[src/rtl/instr_executor.sv]
`timescale 1ns/1ps
// Instruction-queue consumer: pops 4-bit {torque, direction} entries and drives the motors for a fixed step.
// Optional build macro INSTR_EXECUTOR_STEP_COUNT_EN adds the saturating steps_executed counter output.
module instr_executor #(
    parameter int STEP_CYCLES = 50_000_000,
    parameter int GAP_CYCLES  = 5_000_000
) (
    input  logic       CLOCK50,
    input  logic       reset_n,
    input  logic       start,
    input  logic       abort,
    input  logic       fifo_empty,
    output logic       fifo_rd_en,
    input  logic [3:0] fifo_data,
    output logic       busy,
    output logic [3:0] cur_instr,
    output logic       left_pwm,
    output logic       right_pwm,
    output logic       left_fwd,
    output logic       right_fwd,
    output logic       step_done,
    output logic       queue_done
`ifdef INSTR_EXECUTOR_STEP_COUNT_EN
    ,
    output logic [7:0] steps_executed
`endif
);

    localparam int MAX_CYCLES = (STEP_CYCLES > GAP_CYCLES) ? STEP_CYCLES : GAP_CYCLES;
    localparam int CNT_W      = $clog2(MAX_CYCLES + 1);
    localparam logic [CNT_W-1:0] CNT_ZERO  = CNT_W'(0);
    localparam logic [CNT_W-1:0] CNT_ONE   = CNT_W'(1);
    localparam logic [CNT_W-1:0] STEP_LAST = CNT_W'(STEP_CYCLES - 1);
    localparam logic [CNT_W-1:0] GAP_LAST  = CNT_W'((GAP_CYCLES > 0) ? (GAP_CYCLES - 1) : 0);

    typedef enum logic [2:0] {
        ST_IDLE  = 3'd0,
        ST_FETCH = 3'd1,
        ST_LOAD  = 3'd2,
        ST_RUN   = 3'd3,
        ST_GAP   = 3'd4
    } state_t;

    state_t           state_r, state_s;
    logic [CNT_W-1:0] step_cnt_r, step_cnt_s;
    logic [7:0]       pwm_cnt_r, pwm_cnt_s;
    logic [3:0]       instr_q_r, instr_q_s;

    logic       rd_en_s, busy_s, left_pwm_s, right_pwm_s, left_fwd_s, right_fwd_s;
    logic       step_done_s, queue_done_s;
    logic [3:0] cur_instr_s;

    // Duty threshold: torque 0..3 maps to 64/128/192/256 counts out of 256.
    function automatic logic [8:0] duty_of(input logic [1:0] torque);
        return {1'b0, torque, 6'b000000} + 9'd64;
    endfunction

    // Direction decode into {left_fwd, right_fwd}.
    function automatic logic [1:0] fwd_of(input logic [1:0] dir);
        logic [1:0] fwd;
        case (dir)
            2'b00:   fwd = 2'b11;
            2'b01:   fwd = 2'b00;
            2'b10:   fwd = 2'b01;
            2'b11:   fwd = 2'b10;
            default: fwd = 2'b00;
        endcase
        return fwd;
    endfunction

    // State, step counter, PWM counter and latched instruction.
    always_ff @(posedge CLOCK50 or negedge reset_n) begin
        if (!reset_n) begin
            state_r    <= ST_IDLE;
            step_cnt_r <= CNT_ZERO;
            pwm_cnt_r  <= 8'd0;
            instr_q_r  <= 4'd0;
        end else begin
            state_r    <= state_s;
            step_cnt_r <= step_cnt_s;
            pwm_cnt_r  <= pwm_cnt_s;
            instr_q_r  <= instr_q_s;
        end
    end

    // Next-state and counter update; abort overrides every state.
    always_comb begin
        state_s    = state_r;
        step_cnt_s = step_cnt_r;
        pwm_cnt_s  = pwm_cnt_r;
        instr_q_s  = instr_q_r;
        if (abort) begin
            state_s    = ST_IDLE;
            step_cnt_s = CNT_ZERO;
            pwm_cnt_s  = 8'd0;
            instr_q_s  = 4'd0;
        end else begin
            case (state_r)
                ST_IDLE: begin
                    if (start && !fifo_empty) begin
                        state_s = ST_FETCH;
                    end else begin
                        state_s = ST_IDLE;
                    end
                end
                ST_FETCH: state_s = ST_LOAD;
                ST_LOAD: begin
                    instr_q_s  = fifo_data;
                    step_cnt_s = CNT_ZERO;
                    pwm_cnt_s  = 8'd0;
                    state_s    = ST_RUN;
                end
                ST_RUN: begin
                    pwm_cnt_s = pwm_cnt_r + 8'd1;
                    if (step_cnt_r == STEP_LAST) begin
                        step_cnt_s = CNT_ZERO;
                        if (GAP_CYCLES > 0) begin
                            state_s = ST_GAP;
                        end else if (!fifo_empty) begin
                            state_s = ST_FETCH;
                        end else begin
                            state_s = ST_IDLE;
                        end
                    end else begin
                        step_cnt_s = step_cnt_r + CNT_ONE;
                    end
                end
                ST_GAP: begin
                    if (step_cnt_r == GAP_LAST) begin
                        step_cnt_s = CNT_ZERO;
                        state_s    = fifo_empty ? ST_IDLE : ST_FETCH;
                    end else begin
                        step_cnt_s = step_cnt_r + CNT_ONE;
                    end
                end
                default: begin
                    state_s    = ST_IDLE;
                    step_cnt_s = CNT_ZERO;
                    pwm_cnt_s  = 8'd0;
                end
            endcase
        end
    end

    // Output values for the coming cycle, derived from the next state so the registered outputs line up with it.
    always_comb begin
        rd_en_s = (state_s == ST_FETCH);
        busy_s  = (state_s != ST_IDLE);
        if (state_s == ST_RUN) begin
            cur_instr_s               = instr_q_s;
            {left_fwd_s, right_fwd_s} = fwd_of(instr_q_s[1:0]);
            left_pwm_s                = ({1'b0, pwm_cnt_s} < duty_of(instr_q_s[3:2]));
            right_pwm_s               = left_pwm_s;
            step_done_s               = (step_cnt_s == STEP_LAST);
        end else begin
            cur_instr_s = 4'd0;
            left_fwd_s  = 1'b0;
            right_fwd_s = 1'b0;
            left_pwm_s  = 1'b0;
            right_pwm_s = 1'b0;
            step_done_s = 1'b0;
        end
        queue_done_s = (state_s == ST_IDLE) && !abort &&
                       ((state_r == ST_RUN) || (state_r == ST_GAP));
    end

    // Registered outputs.
    always_ff @(posedge CLOCK50 or negedge reset_n) begin
        if (!reset_n) begin
            fifo_rd_en <= 1'b0;
            busy       <= 1'b0;
            cur_instr  <= 4'd0;
            left_pwm   <= 1'b0;
            right_pwm  <= 1'b0;
            left_fwd   <= 1'b0;
            right_fwd  <= 1'b0;
            step_done  <= 1'b0;
            queue_done <= 1'b0;
        end else begin
            fifo_rd_en <= rd_en_s;
            busy       <= busy_s;
            cur_instr  <= cur_instr_s;
            left_pwm   <= left_pwm_s;
            right_pwm  <= right_pwm_s;
            left_fwd   <= left_fwd_s;
            right_fwd  <= right_fwd_s;
            step_done  <= step_done_s;
            queue_done <= queue_done_s;
        end
    end

`ifdef INSTR_EXECUTOR_STEP_COUNT_EN
    logic [7:0] steps_r;

    // Saturating step tally; restarts on an accepted start, survives abort.
    always_ff @(posedge CLOCK50 or negedge reset_n) begin
        if (!reset_n) begin
            steps_r <= 8'd0;
        end else if ((state_r == ST_IDLE) && start && !fifo_empty && !abort) begin
            steps_r <= 8'd0;
        end else if (step_done_s && (steps_r != 8'd255)) begin
            steps_r <= steps_r + 8'd1;
        end else begin
            steps_r <= steps_r;
        end
    end

    assign steps_executed = steps_r;
`endif

endmodule

[config.mk]
export PLATFORM = ihp-sg13g2
export DESIGN_NAME = instr_executor
export DESIGN_NICKNAME = d
export VERILOG_FILES = /design/src/rtl/instr_executor.sv
export SDC_FILE = /design/constraint.sdc
export NUM_CORES = 1
export LEC_CHECK = 0
export ABC_AREA = 1
export BUFFER_PORTS_ARGS = -buffer_cell sg13g2_buf_2
export CAP_MARGIN = 5
export CORE_UTILIZATION = 60
export CTS_BUF_LIST = sg13g2_buf_16
export CTS_CLUSTER_DIAMETER = 40
export CTS_CLUSTER_SIZE = 6
export DETAILED_ROUTE_END_ITERATION = 8
export GPL_ROUTABILITY_DRIVEN = 1
export GPL_TIMING_DRIVEN = 1
export MAX_ROUTING_LAYER = Metal4
export PLACE_DENSITY = 0.86
export SETUP_SLACK_MARGIN = 0.02
export SKIP_LAST_GASP = 1
export SYNTH_ARGS = -nofsm -noshare
export SYNTH_HDL_FRONTEND = slang
export SYNTH_SLANG_ARGS = --single-unit
[constraint.sdc]
create_clock -name CLOCK50 -period 2 [get_ports CLOCK50]
set_input_delay 0.3 -clock CLOCK50 [delete_from_list [all_inputs] [get_ports CLOCK50]]
set_output_delay 0.3 -clock CLOCK50 [all_outputs]
set_load 0.02 [all_outputs]
Yosys cells after proc, flatten, opt, wreduce, memory -nomap -nowiden
Cells that the tools add are included.
Word-level totals
  word-level logic and storage cells: 60
  register bits: 52
  input bits: 9
  output and inout bits: 12
Operators by class
  reduce and logical (&&, ||, !) cells: 12
  order comparisons: 1
  add/sub/neg operators: 3
  eq/ne operators: 12
  multiplexer cells: 20
Operator list (count)
  2-to-1 mux 26 bit: 3
  one-hot mux 26 bit (3 select lines): 1
  equality test 26 bit (second input constant): 2
  adder 26 x 1 -> 26 bit (second input constant): 1
  equality test 26 x 23 -> 1 bit (second input constant): 1
  one-hot mux 8 bit (2 select lines): 1
  one-hot mux 3 bit (5 select lines): 1
  2-to-1 mux 4 bit: 3
  adder 8 x 7 -> 9 bit (second input constant): 1
  equality test 3 x 2 -> 1 bit (second input constant): 3
  less-than comparator 8 x 9 -> 1 bit: 1
  2-to-1 mux 3 bit: 3
  adder 8 x 1 -> 8 bit (second input constant): 1
  2-to-1 mux 8 bit: 1
  one-hot mux 2 bit (4 select lines): 1
  equality test 3 x 1 -> 1 bit (second input constant): 2
  logical NOT 3 bit: 2
  2-to-1 mux 1 bit: 6
  equality test 2 bit (second input constant): 2
  equality test 3 bit (second input constant): 1
  logical AND 1 bit: 3
  nonzero test 3 bit: 1
  OR reduction 3 bit: 1
  equality test 2 x 1 -> 1 bit (second input constant): 1
  other kinds (4): 5

Depth between registers and ports, before layout
Gate-level depths: netlist (run 1).
  depth after elaboration: 8
  depth in mapped cells: 20
  gate-level depth less buffers: 20

Worst setup path before layout (run 1)
OpenSTA, ideal clock, no wires.
  path kind: reg-to-reg
  from: register step_cnt_r[2]
  to: register step_done
  arrival: 1.587 ns
  stages on the path, launching flop included: 16
  path slack: 0.293 ns
  library setup time: 0.120 ns
  data required time: 1.880 ns
  period minus slack after synthesis: 1.707 ns
  cell sequence: dfrbpq_1 inv_1 nor3_2 nand4_1 nor3_2 nand3_1 nor2_1 nand2_2 nor2b_2 nand3_1 nand2_1 nand2_1 nor2_1 nor2_1 nor2_1 nor2b_1
Between the ends
  longest elaborated chain between the ends: 6
  elaborated cells on any way between the ends: 14
  those cells by class: 1 x add/sub; 4 x eq/ne; 9 x mux
RTL lines
  start, declared: RTL line 45  | logic [CNT_W-1:0] step_cnt_r, step_cnt_s;
  start signal, assigned: RTL line 80  | step_cnt_r <= step_cnt_s;
  adder 26 x 1 -> 26 bit (tied with other cells): RTL line 125, 133
  2-to-1 mux 26 bit (tied with other cells): RTL line 115  | if (step_cnt_r == STEP_LAST) begin
  one-hot mux 26 bit (3 select lines) or one-hot mux 3 bit (5 select lines) (tied branches): RTL line 98  | case (state_r)
  2-to-1 mux 26 bit or 2-to-1 mux 3 bit (tied branches): RTL line 92  | if (abort) begin
  equality test 26 bit or equality test 3 x 2 -> 1 bit (tied branches): RTL line 154, 149
  2-to-1 mux 1 bit *: RTL line 149  | if (state_s == ST_RUN) begin
  via step_done_s: RTL line 50  | logic step_done_s, queue_done_s;
  end signal, assigned: RTL line 187  | step_done <= step_done_s;
  end, declared: RTL line 21  | output logic step_done,
Mark *: on every way through the listed nets, which the timed path passes. The rest lies on a longest branch.

Final worst setup path (run 1)
  from: register step_cnt_r[0]
  to: register step_done
Same word-level chain as after synthesis.

==> metrics.txt, run 1 <==
path type of the worst min-delay path reg -> reg; GRT Total Usage 0.120; hold-critical path depth 2; simple logic cell fraction of the synthesized area 0.346; Tapcells 0; number of port buffers 20; initial antenna violation count 0; largest net degree at the start of global routing 9; mapped cell area 0.00529 sq mm; Routed Metal3 length 4510 microns; # DRC 0; post-synthesis sequential area ratio 0.482; element type at the critical path end flip-flop; Starting Density 0.626; status finished clean; RD Place Congestion 0.636; final period utilization 0.954; warnings from Yosys 1; Reg area 0.00255 sq mm; CP Class reg -> reg; Critical Path RT 2.05 ns; most frequent cells in the layout nand2_1 (84), inv_1 (71), nor2_1 (63), dfrbpq_1 (50), buf_1 (34); Multi-input gate area 0.00239 sq mm; CP Launch Type flip-flop; Avg Cell Area, Syn 13.0 sq um; Final Max Slew Viols 0; Max Clk Rate 524 MHz; mux contribution to synthesized area 0.00343; post-synth net total 416; first-pass iteration count of the detailed router 4; XOR/XNOR Fraction of Synth Area 0.00275; actual slew at the worst max-slew pin 0.224 ns; pins over their fanout limit 0; pwr dens 417 mW/mm^2; total grt overflow 0; CTS buffer count 9; Vias/cell 6.08; antenna cell count 0; Cell Rows 24; CTS Sinks 52; # fillers 372; Routed WL 10100 microns; Max VDD drop 0.00743 V; Yosys reg bits 52; max layer used Metal4; Worst-path clk slew 0.02 ns; Yosys cell types 23; routed length per instance 21.6 microns; area of the die 0.0166 sq mm; endpoints failing hold 0; P_leak 0.180 uW; clock period minus worst slack 1.91 ns; max_cap viols 0; arrival time at the worst endpoint 1.96 ns; Clk Latency, worst-skew pair 0.16 ns; core area 0.00845 sq mm; clk_skew 0.00318 ns; CTS tree built; fraction of the mapped netlist area in compound gates 0.0868; clock root cell buf_16; most common cell after layout, fill and taps aside nand2_1; NumNets Final 477; R2R depth 15; Crit Path Max Fanout 5; number of global-route vias before repair 2728; endpoints failing setup 0; Vias 2859; hpwl dp 7520 microns; DRT iter0 DRCs 208; H-tree depth 3; Layout area overhead 17.1%; IO Pins 21; wire length on Metal4 536 microns; relative slew slack 0.911; final instance area 0.00619 sq mm; first-pass GRT wire length 15900 microns; Die Wd 129 microns; setup tns final 0 ns; WL Metal2 5080 microns; CTS max path bufs 2; share of cells above drive strength 1 0.126; Placed Area 0.00561 sq mm; main combinational cell family by area after synthesis simple AND/OR/NAND/NOR gates; Cells after Synth 407; Die Y 129 microns; hold slack final 0.304 ns; Post-DRT Antenna Nets 0
[stage by stage]
stage,util,power (uW),setup slack [ns],cells
after floorplan,-,1560,0.293,407
after global placement,0.664,1620,0.111,447
final,0.733,2580,0.0918,470
after detailed placement,0.664,1620,0.0152,447
after global routing,0.733,2650,-0.0388,470
after CTS,0.716,2590,0.0281,461
[logic make-up (layout without fill, tap and decap cells)]
family / count (synthesis) / after routing
AOI/OAI and AO/OA: 50 / 50
xor gates and xnor gates: 1 / 1
buffers and inverters: 74 / 137
DFF: 52 / 52
muxes: 1 / 1
and+or+nand+nor: 229 / 229
[layer usage]
metal   global-route usage  up-vias
Metal5                   -        -
Metal4             0.00115        0
Metal3               0.141      122
Metal2               0.211     1307
Metal1                   -     1430
[power by group]
part,switching [uW],total (uW),internal (uW)
Sequential,11.4,1470,1460
Combinational,98.6,144,45.7
Clock,308,968,660
Total,418,2580,2160
[synthesized netlist by cell type, drive strengths merged]
cell type   n  area (sq um)
a21oi      24           218
a22oi       3          32.5
and2        5          45.4
and3        1          12.7
buf         6          45.4
dfrbpq     52          2550
inv        68           370
mux2        1          18.1
nand2      96           704
nand2b      9          81.6
nand3      20           181
nand3b      2          25.4
nand4       2          21.8
nor2       68           497
nor2b      14           131
nor3       12           131
o21ai      23           209
xnor2       1          14.5
[flip-flops by register name (all words and copies together) (netlist names)]
signal / flops
fifo_rd_en: 1
queue_done: 1
pwm_cnt_r: 8
step_cnt_r: 26
left_fwd: 1
state_r: 3
right_pwm: 1
right_fwd: 1
step_done: 1
busy: 1
cur_instr: 4
instr_q_r: 4
[layout make-up]
class,count,area share
clock inverters,4,0.00352
inverters,68,0.0601
clock buffers,9,0.0659
flip-flops and latches,52,0.412
multi-input cells,281,0.386
repair buffers,56,0.0721
[path summary, 6_finish.rpt]
kind | from | endpoint | slack [ns]
setup / recovery | step_cnt_r[0] | step_done | 0.09
hold / removal | instr_q_r[1] | instr_q_r[1] | 0.30
setup reg to reg | step_cnt_r[0] | step_done | 0.09
hold reg to reg | instr_q_r[1] | instr_q_r[1] | 0.30
max in group asynchronous | reset_n | instr_q_r[1] | 1.11
min in group asynchronous | reset_n | step_cnt_r[14] | 0.36
[critical path, cell delays in order (launching register included)]
cell and delay, ns:
dfrbpq_1 0.19, nand2_2 0.08, nor3_2 0.14, nand4_1 0.14
buf_1 0.11, nor3_2 0.08, nand3_1 0.19, nor3_2 0.17
buf_2 0.14, buf_1 0.09, nand2_1 0.08, o21ai_1 0.13
nand2_2 0.09, nand3_1 0.06, nor2_1 0.04, nor2b_1 0.07
[repair_timing]
| action | in CTS | in global routing |
|---|---|---|
| setup endpoints to repair | 1 | 3 |
| resized for setup | 0 | 22 |
| hold endpoints to repair | 0 | 0 |
| setup buffers | 1 | 9 |
| pin swaps | 1 | 6 |
| hold buffers | 0 | 0 |
(Power assumes the default switching activity.)
==> inputs of run 2 (changes only) <==
==> constraint.sdc (replaced) <==
create_clock -name CLOCK50 -period 2 [get_ports CLOCK50]
set_input_delay 0.2 -clock CLOCK50 [delete_from_list [all_inputs] [get_ports CLOCK50]]
set_output_delay 0.2 -clock CLOCK50 [all_outputs]
set_load 0.02 [all_outputs]
==> metrics.txt, run 2 (synthesized netlist as in run 1, its figures left out) <==
status finished clean; setup tns final 0 ns (unchanged); IO Pins 21 (unchanged); endpoints failing setup 0 (unchanged); actual slew at the worst max-slew pin 0.232 ns (+0.00892 ns); number of flip-flops in the largest register 26 (unchanged); arrival time at the worst endpoint 1.95 ns (about the same); core area 0.00845 sq mm (unchanged); path type of the worst min-delay path in -> reg; most frequent cells in the layout nand2_1 (89), inv_1 (72), nor2_1 (63), dfrbpq_1 (49), buf_1 (30); final core occ 0.735 (+0.00172); clock period minus worst slack 1.92 ns (+0.00687 ns); hpwl dp 7750 microns (+3.2%); # DRC 0 (unchanged); dpl cells 445 (-0.45%); CP Launch Type flip-flop; share of cells above drive strength 1 0.125 (-0.000267); GRT Total Usage 0.124 (+0.00417); CTS buffer count 9 (unchanged); number of port buffers 20 (unchanged); Critical Path RT 2.04 ns (about the same); Placed Area 0.00562 sq mm (about the same); Final Max Slew Viols 0 (unchanged); antenna cell count 0 (unchanged); first-pass iteration count of the detailed router 4 (unchanged); DRT iter0 DRCs 261 (+25%); most common cell after layout, fill and taps aside nand2_1; hold slack final 0.231 ns (-0.0728 ns); CTS tree built; Worst Hold Launch abort; NumNets Final 478 (+0.21%); Layout area overhead 17.4%; Crit Path Max Fanout 3 (-2); biggest regs step_cnt_r x26, pwm_cnt_r x8; pins over their fanout limit 0 (unchanged); clk_skew 0.00348 ns (+0.000304 ns); Vias/cell 6.05 (-0.53%); relative slew slack 0.907 (-0.00356); Routed WL 10600 microns (+4.3%); non-filler cells in the finished layout 471 (+0.21%); max_cap viols 0 (unchanged); total grt overflow 0 (unchanged); GR Util Metal2 0.220 (+0.00862); first-pass GRT wire length 16400 microns (+3.1%); final instance area 0.00621 sq mm (+0.23%); Max Clk Rate 522 MHz (-0.36%); routed length per instance 22.4 microns (+4.1%); clock root cell buf_16; element type at the critical path end flip-flop; Top reg by flops step_cnt_r; Tapcells 0 (unchanged); CP Class reg -> reg; Die Y 129 microns (unchanged); H-tree depth 3 (unchanged); Cell Rows 24 (unchanged); worst r2r src step_cnt_r[2]; endpoints failing hold 0 (unchanged); largest net degree at the start of global routing 9 (unchanged); Starting Density 0.626 (unchanged); global routing usage on Metal3 0.141 (unchanged); CTS max path bufs 2 (unchanged); Clk Latency, worst-skew pair 0.16 ns (about the same); P_leak 0.175 uW (-2.5%); pwr dens 415 mW/mm^2 (-0.48%); Vias 2850 (-0.31%); Die Wd 129 microns (unchanged); initial antenna violation count 0 (unchanged); Post-DRT Antenna Nets 0 (unchanged); CTS Sinks 52 (unchanged); R2R depth 16 (+1); final period utilization 0.958 (+0.00344); busiest grt layer Metal2; RD Place Congestion 0.650 (+2.2%); Reg2Reg Setup Slack 0.08 ns (about the same); Max VDD drop 0.00507 V (-32%); hold-critical path depth 2 (unchanged); Metal4 usage 0.00632 (+0.00517); hold worst-path end step_cnt_r[13]; number of global-route vias before repair 2737 (+0.33%); Worst-path clk slew 0.02 ns (about the same); Worst R2R End step_done; area of the die 0.0166 sq mm (unchanged)
==> run 2: critical path, cell delays in order, from the launching register on <==
cell	delay, ns
dfrbpq_2	0.19
inv_1	0.06
nor3_2	0.13
nand4_1	0.20
nor3_2	0.14
nand3_1	0.18
buf_2	0.13
nor2_2	0.09
nand2_2	0.08
nor2b_2	0.08
nand3_1	0.11
buf_1	0.10
nand3_1	0.04
o21ai_1	0.07
nor2_1	0.07
nand2_1	0.06
nor2b_1	0.06
==> run 2: per-stage QoR <==
stage / worst slack (ns) / power (uW)
after floorplan: 0.293 / 1560
after global placement: 0.114 / 1620
after detailed placement: -0.00534 / 1620
after CTS: 0.0502 / 2580
after global routing: -0.0445 / 2640
final: 0.0850 / 2580
==> run 2: worst max path at each step <==
stage          cells past startpoint           from   endpoint  slack, ns
2_1_floorplan                     15  step_cnt_r[2]  step_done       0.29
3_3_place_gp                      15  step_cnt_r[1]  step_done       0.11
3_5_place_dp                      15  step_cnt_r[1]  step_done     -0.005
4_1_cts                           15  step_cnt_r[1]  step_done       0.05
5_1_grt                           16  step_cnt_r[0]  step_done      -0.04
6_report                          16  step_cnt_r[2]  step_done       0.08
==> run 2: power breakdown <==
group	internal [uW]	switching, uW
registers	1460	11.1
clock network	660	304
logic	45.2	97.8
==> run 2: repair_timing <==
item                                    in CTS  in global routing
setup buffers                                1                 12
resized for setup                            0                 19
endpoints found under the setup margin       1                  2
hold buffers                                 0                  0
pin swaps                                    1                  6
==> run 2: layout make-up <==
cell class,instances,area (sq um)
clock buffer,9,408
multi-input combinational,281,2380
timing repair buffer,57,477
inverter,68,370
sequential,52,2550
fill,387,2240
clock inverter,4,21.8
==> run 2: routing by layer <==
metal / vias up / routed length, microns
Metal2: 1279 / 5040
Metal5: - / 0
Metal4: 0 / 888
Metal3: 144 / 4640
Metal1: 1427 / -
==> inputs of run 3 (changes only) <==
--- a/config.mk
+++ b/config.mk
@@ -8,6 +8,7 @@
 export ABC_AREA = 1
 export BUFFER_PORTS_ARGS = -buffer_cell sg13g2_buf_2
 export CAP_MARGIN = 5
+export CORE_ASPECT_RATIO = 1.5
 export CORE_UTILIZATION = 60
 export CTS_BUF_LIST = sg13g2_buf_16
 export CTS_CLUSTER_DIAMETER = 40
==> constraint.sdc (replaced) <==
create_clock -name CLOCK50 -period 2 [get_ports CLOCK50]
set_input_delay 0.1 -clock CLOCK50 [delete_from_list [all_inputs] [get_ports CLOCK50]]
set_output_delay 0.1 -clock CLOCK50 [all_outputs]
set_load 0.02 [all_outputs]
==> metrics.txt, run 3 (synthesized netlist as in run 1, its figures left out) <==
status finished clean; Worst Hold Launch abort; H-tree depth 3 (unchanged); DRT iter0 DRCs 216 (-17%); area of the die 0.0167 sq mm (+0.81%); Worst-path clk slew 0.02 ns (about the same); routed length per instance 21.5 microns (-4.2%); pins over their fanout limit 0 (unchanged); number of global-route vias before repair 2692 (-1.6%); Routed WL 10100 microns (-4.6%); # DRC 0 (unchanged); hold-fix buffers at CTS 0 (unchanged); final period utilization 0.969 (+0.0112); Post-DRT Antenna Nets 0 (unchanged); biggest regs step_cnt_r x26, pwm_cnt_r x8; worst slack, placed 0.0530 ns (+0.0583 ns); P_leak 0.193 uW (+9.9%); CTS max path bufs 2 (unchanged); CTS buffer count 9 (unchanged); CP Launch Type flip-flop; crit-path cells nand2_2, nor3_2, nand4_1, buf_2, nor3_2, nand3_1, nor3_2, buf_8, nand3_1, nand2_1, nand2_1, nor2_2, nand3_1, nor2b_1, nand2_1, nor2b_1; path type of the worst min-delay path in -> reg; overall power 2560 uW (-0.84%); Layout area overhead 17.0%; CP Class reg -> reg; worst r2r src step_cnt_r[0]; antenna cell count 0 (unchanged); Clk Latency, worst-skew pair 0.16 ns (about the same); Crit path max-delay family simple AND/OR/NAND/NOR gates; actual slew at the worst max-slew pin 0.253 ns (+0.0208 ns); endpoints failing hold 0 (unchanged); Cell Rows 30 (+25%); number of flip-flops in the largest register 26 (unchanged); non-filler cells in the finished layout 469 (-0.42%); RD Place Congestion 0.714 (+9.9%); CP startpoint step_cnt_r[0]; setup tns final 0 ns (unchanged); final core occ 0.714 (-0.0203); share of cells above drive strength 1 0.117 (-0.00799); most frequent cells in the layout nand2_1 (89), inv_1 (69), nor2_1 (64), dfrbpq_1 (51), buf_1 (31); Top reg by flops step_cnt_r; NumNets Final 476 (-0.42%); most common cell after layout, fill and taps aside nand2_1; hpwl dp 7710 microns (-0.57%); peak per-stage delay on the critical path 0.19 ns (about the same); arrival time at the worst endpoint 1.98 ns (+0.03 ns); clock root cell buf_16; element type at the critical path end flip-flop; Vias 2855 (+0.18%); pwr dens 413 mW/mm^2 (-0.46%); Vias/cell 6.09 (+0.60%); CTS Sinks 52 (unchanged); worst setup margin 0.0625 ns (-0.0225 ns); number of port buffers 20 (unchanged); Starting Density 0.611 (-0.0150); clock period minus worst slack 1.94 ns (+0.0225 ns); Critical Path RT 2.04 ns (about the same); total grt overflow 0 (unchanged); first-pass GRT wire length 16500 microns (+0.88%); largest net degree at the start of global routing 9 (unchanged); IO Pins 21 (unchanged); Max Clk Rate 516 MHz (-1.2%); Final Max Slew Viols 0 (unchanged); relative slew slack 0.899 (-0.00829); endpoints failing setup 0 (unchanged); clk_skew 0.00341 ns (-0.0000763 ns); critical path's slowest cell dfrbpq_1; Max VDD drop 0.00452 V (-11%); first-pass iteration count of the detailed router 4 (unchanged); Crit Path Max Fanout 8 (+5); core area 0.00865 sq mm (+2.4%); GRT Total Usage 0.125 (+0.000597); CTS tree built; Die Wd 112 microns (-13%); initial antenna violation count 0 (unchanged); Die Y 150 microns (+16%); dpl cells 447 (+0.45%); max_cap viols 0 (unchanged); Worst Path Buf+Inv 2 (-1); Tapcells 0 (unchanged)
-- run 3: changes by cell type in the layout (fill, tap and decap cells not counted), moves of 2 or more --
cell	delta
buf_2	-3
dfrbpq_1	+2
dfrbpq_2	-2
inv_1	-3
inv_2	+3
nor2b_1	+2
nor2b_2	-2
-- run 3: area by class of cell --
| type | count | area, sq um |
|---|---|---|
| clock buffer | 9 | 408 |
| clock inverter | 4 | 21.8 |
| fill | 393 | 2470 |
| inverter | 68 | 376 |
| multi-input combinational | 281 | 2370 |
| sequential | 52 | 2550 |
| timing repair buffer | 55 | 457 |
-- run 3: final timing paths --
kind	end	slack, ns	cells after the start
setup / recovery	step_done	0.06	16
hold / removal	step_cnt_r[25]	0.15	2
setup reg to reg	step_done	0.06	16
hold reg to reg	instr_q_r[1]	0.29	2
max in group asynchronous	step_cnt_r[7]	1.29	3
min in group asynchronous	cur_instr[1]	0.16	1
-- run 3: timing repair --
| item | CTS | global route |
|---|---|---|
| setup buffers | 0 | 9 |
| resized for setup | 0 | 20 |
| endpoints found under the setup margin | 0 | 3 |
-- run 3: through the flow --
step / hold WS (ns) / area (sq um)
after floorplan: 0.197 / 5290
after global placement: 0.282 / 5610
after detailed placement: 0.289 / 5610
after CTS: 0.132 / 6040
after global routing: 0.143 / 6180
final: 0.145 / 6180
-- run 3: per-layer routing --
| layer | routed length, microns | vias to the layer above | GRT usage |
|---|---|---|---|
| Metal5 | 0 | - | - |
| Metal4 | 1240 | 0 | 0.00990 |
| Metal3 | 3410 | 177 | 0.106 |
| Metal2 | 5420 | 1246 | 0.264 |
| Metal1 | - | 1432 | - |
-- run 3: report_power, final --
group	internal, uW	switching [uW]	total [uW]
Combinational	45.5	96.5	142
Clock	659	283	942
Sequential	1460	12.0	1470
Total	2160	391	2560
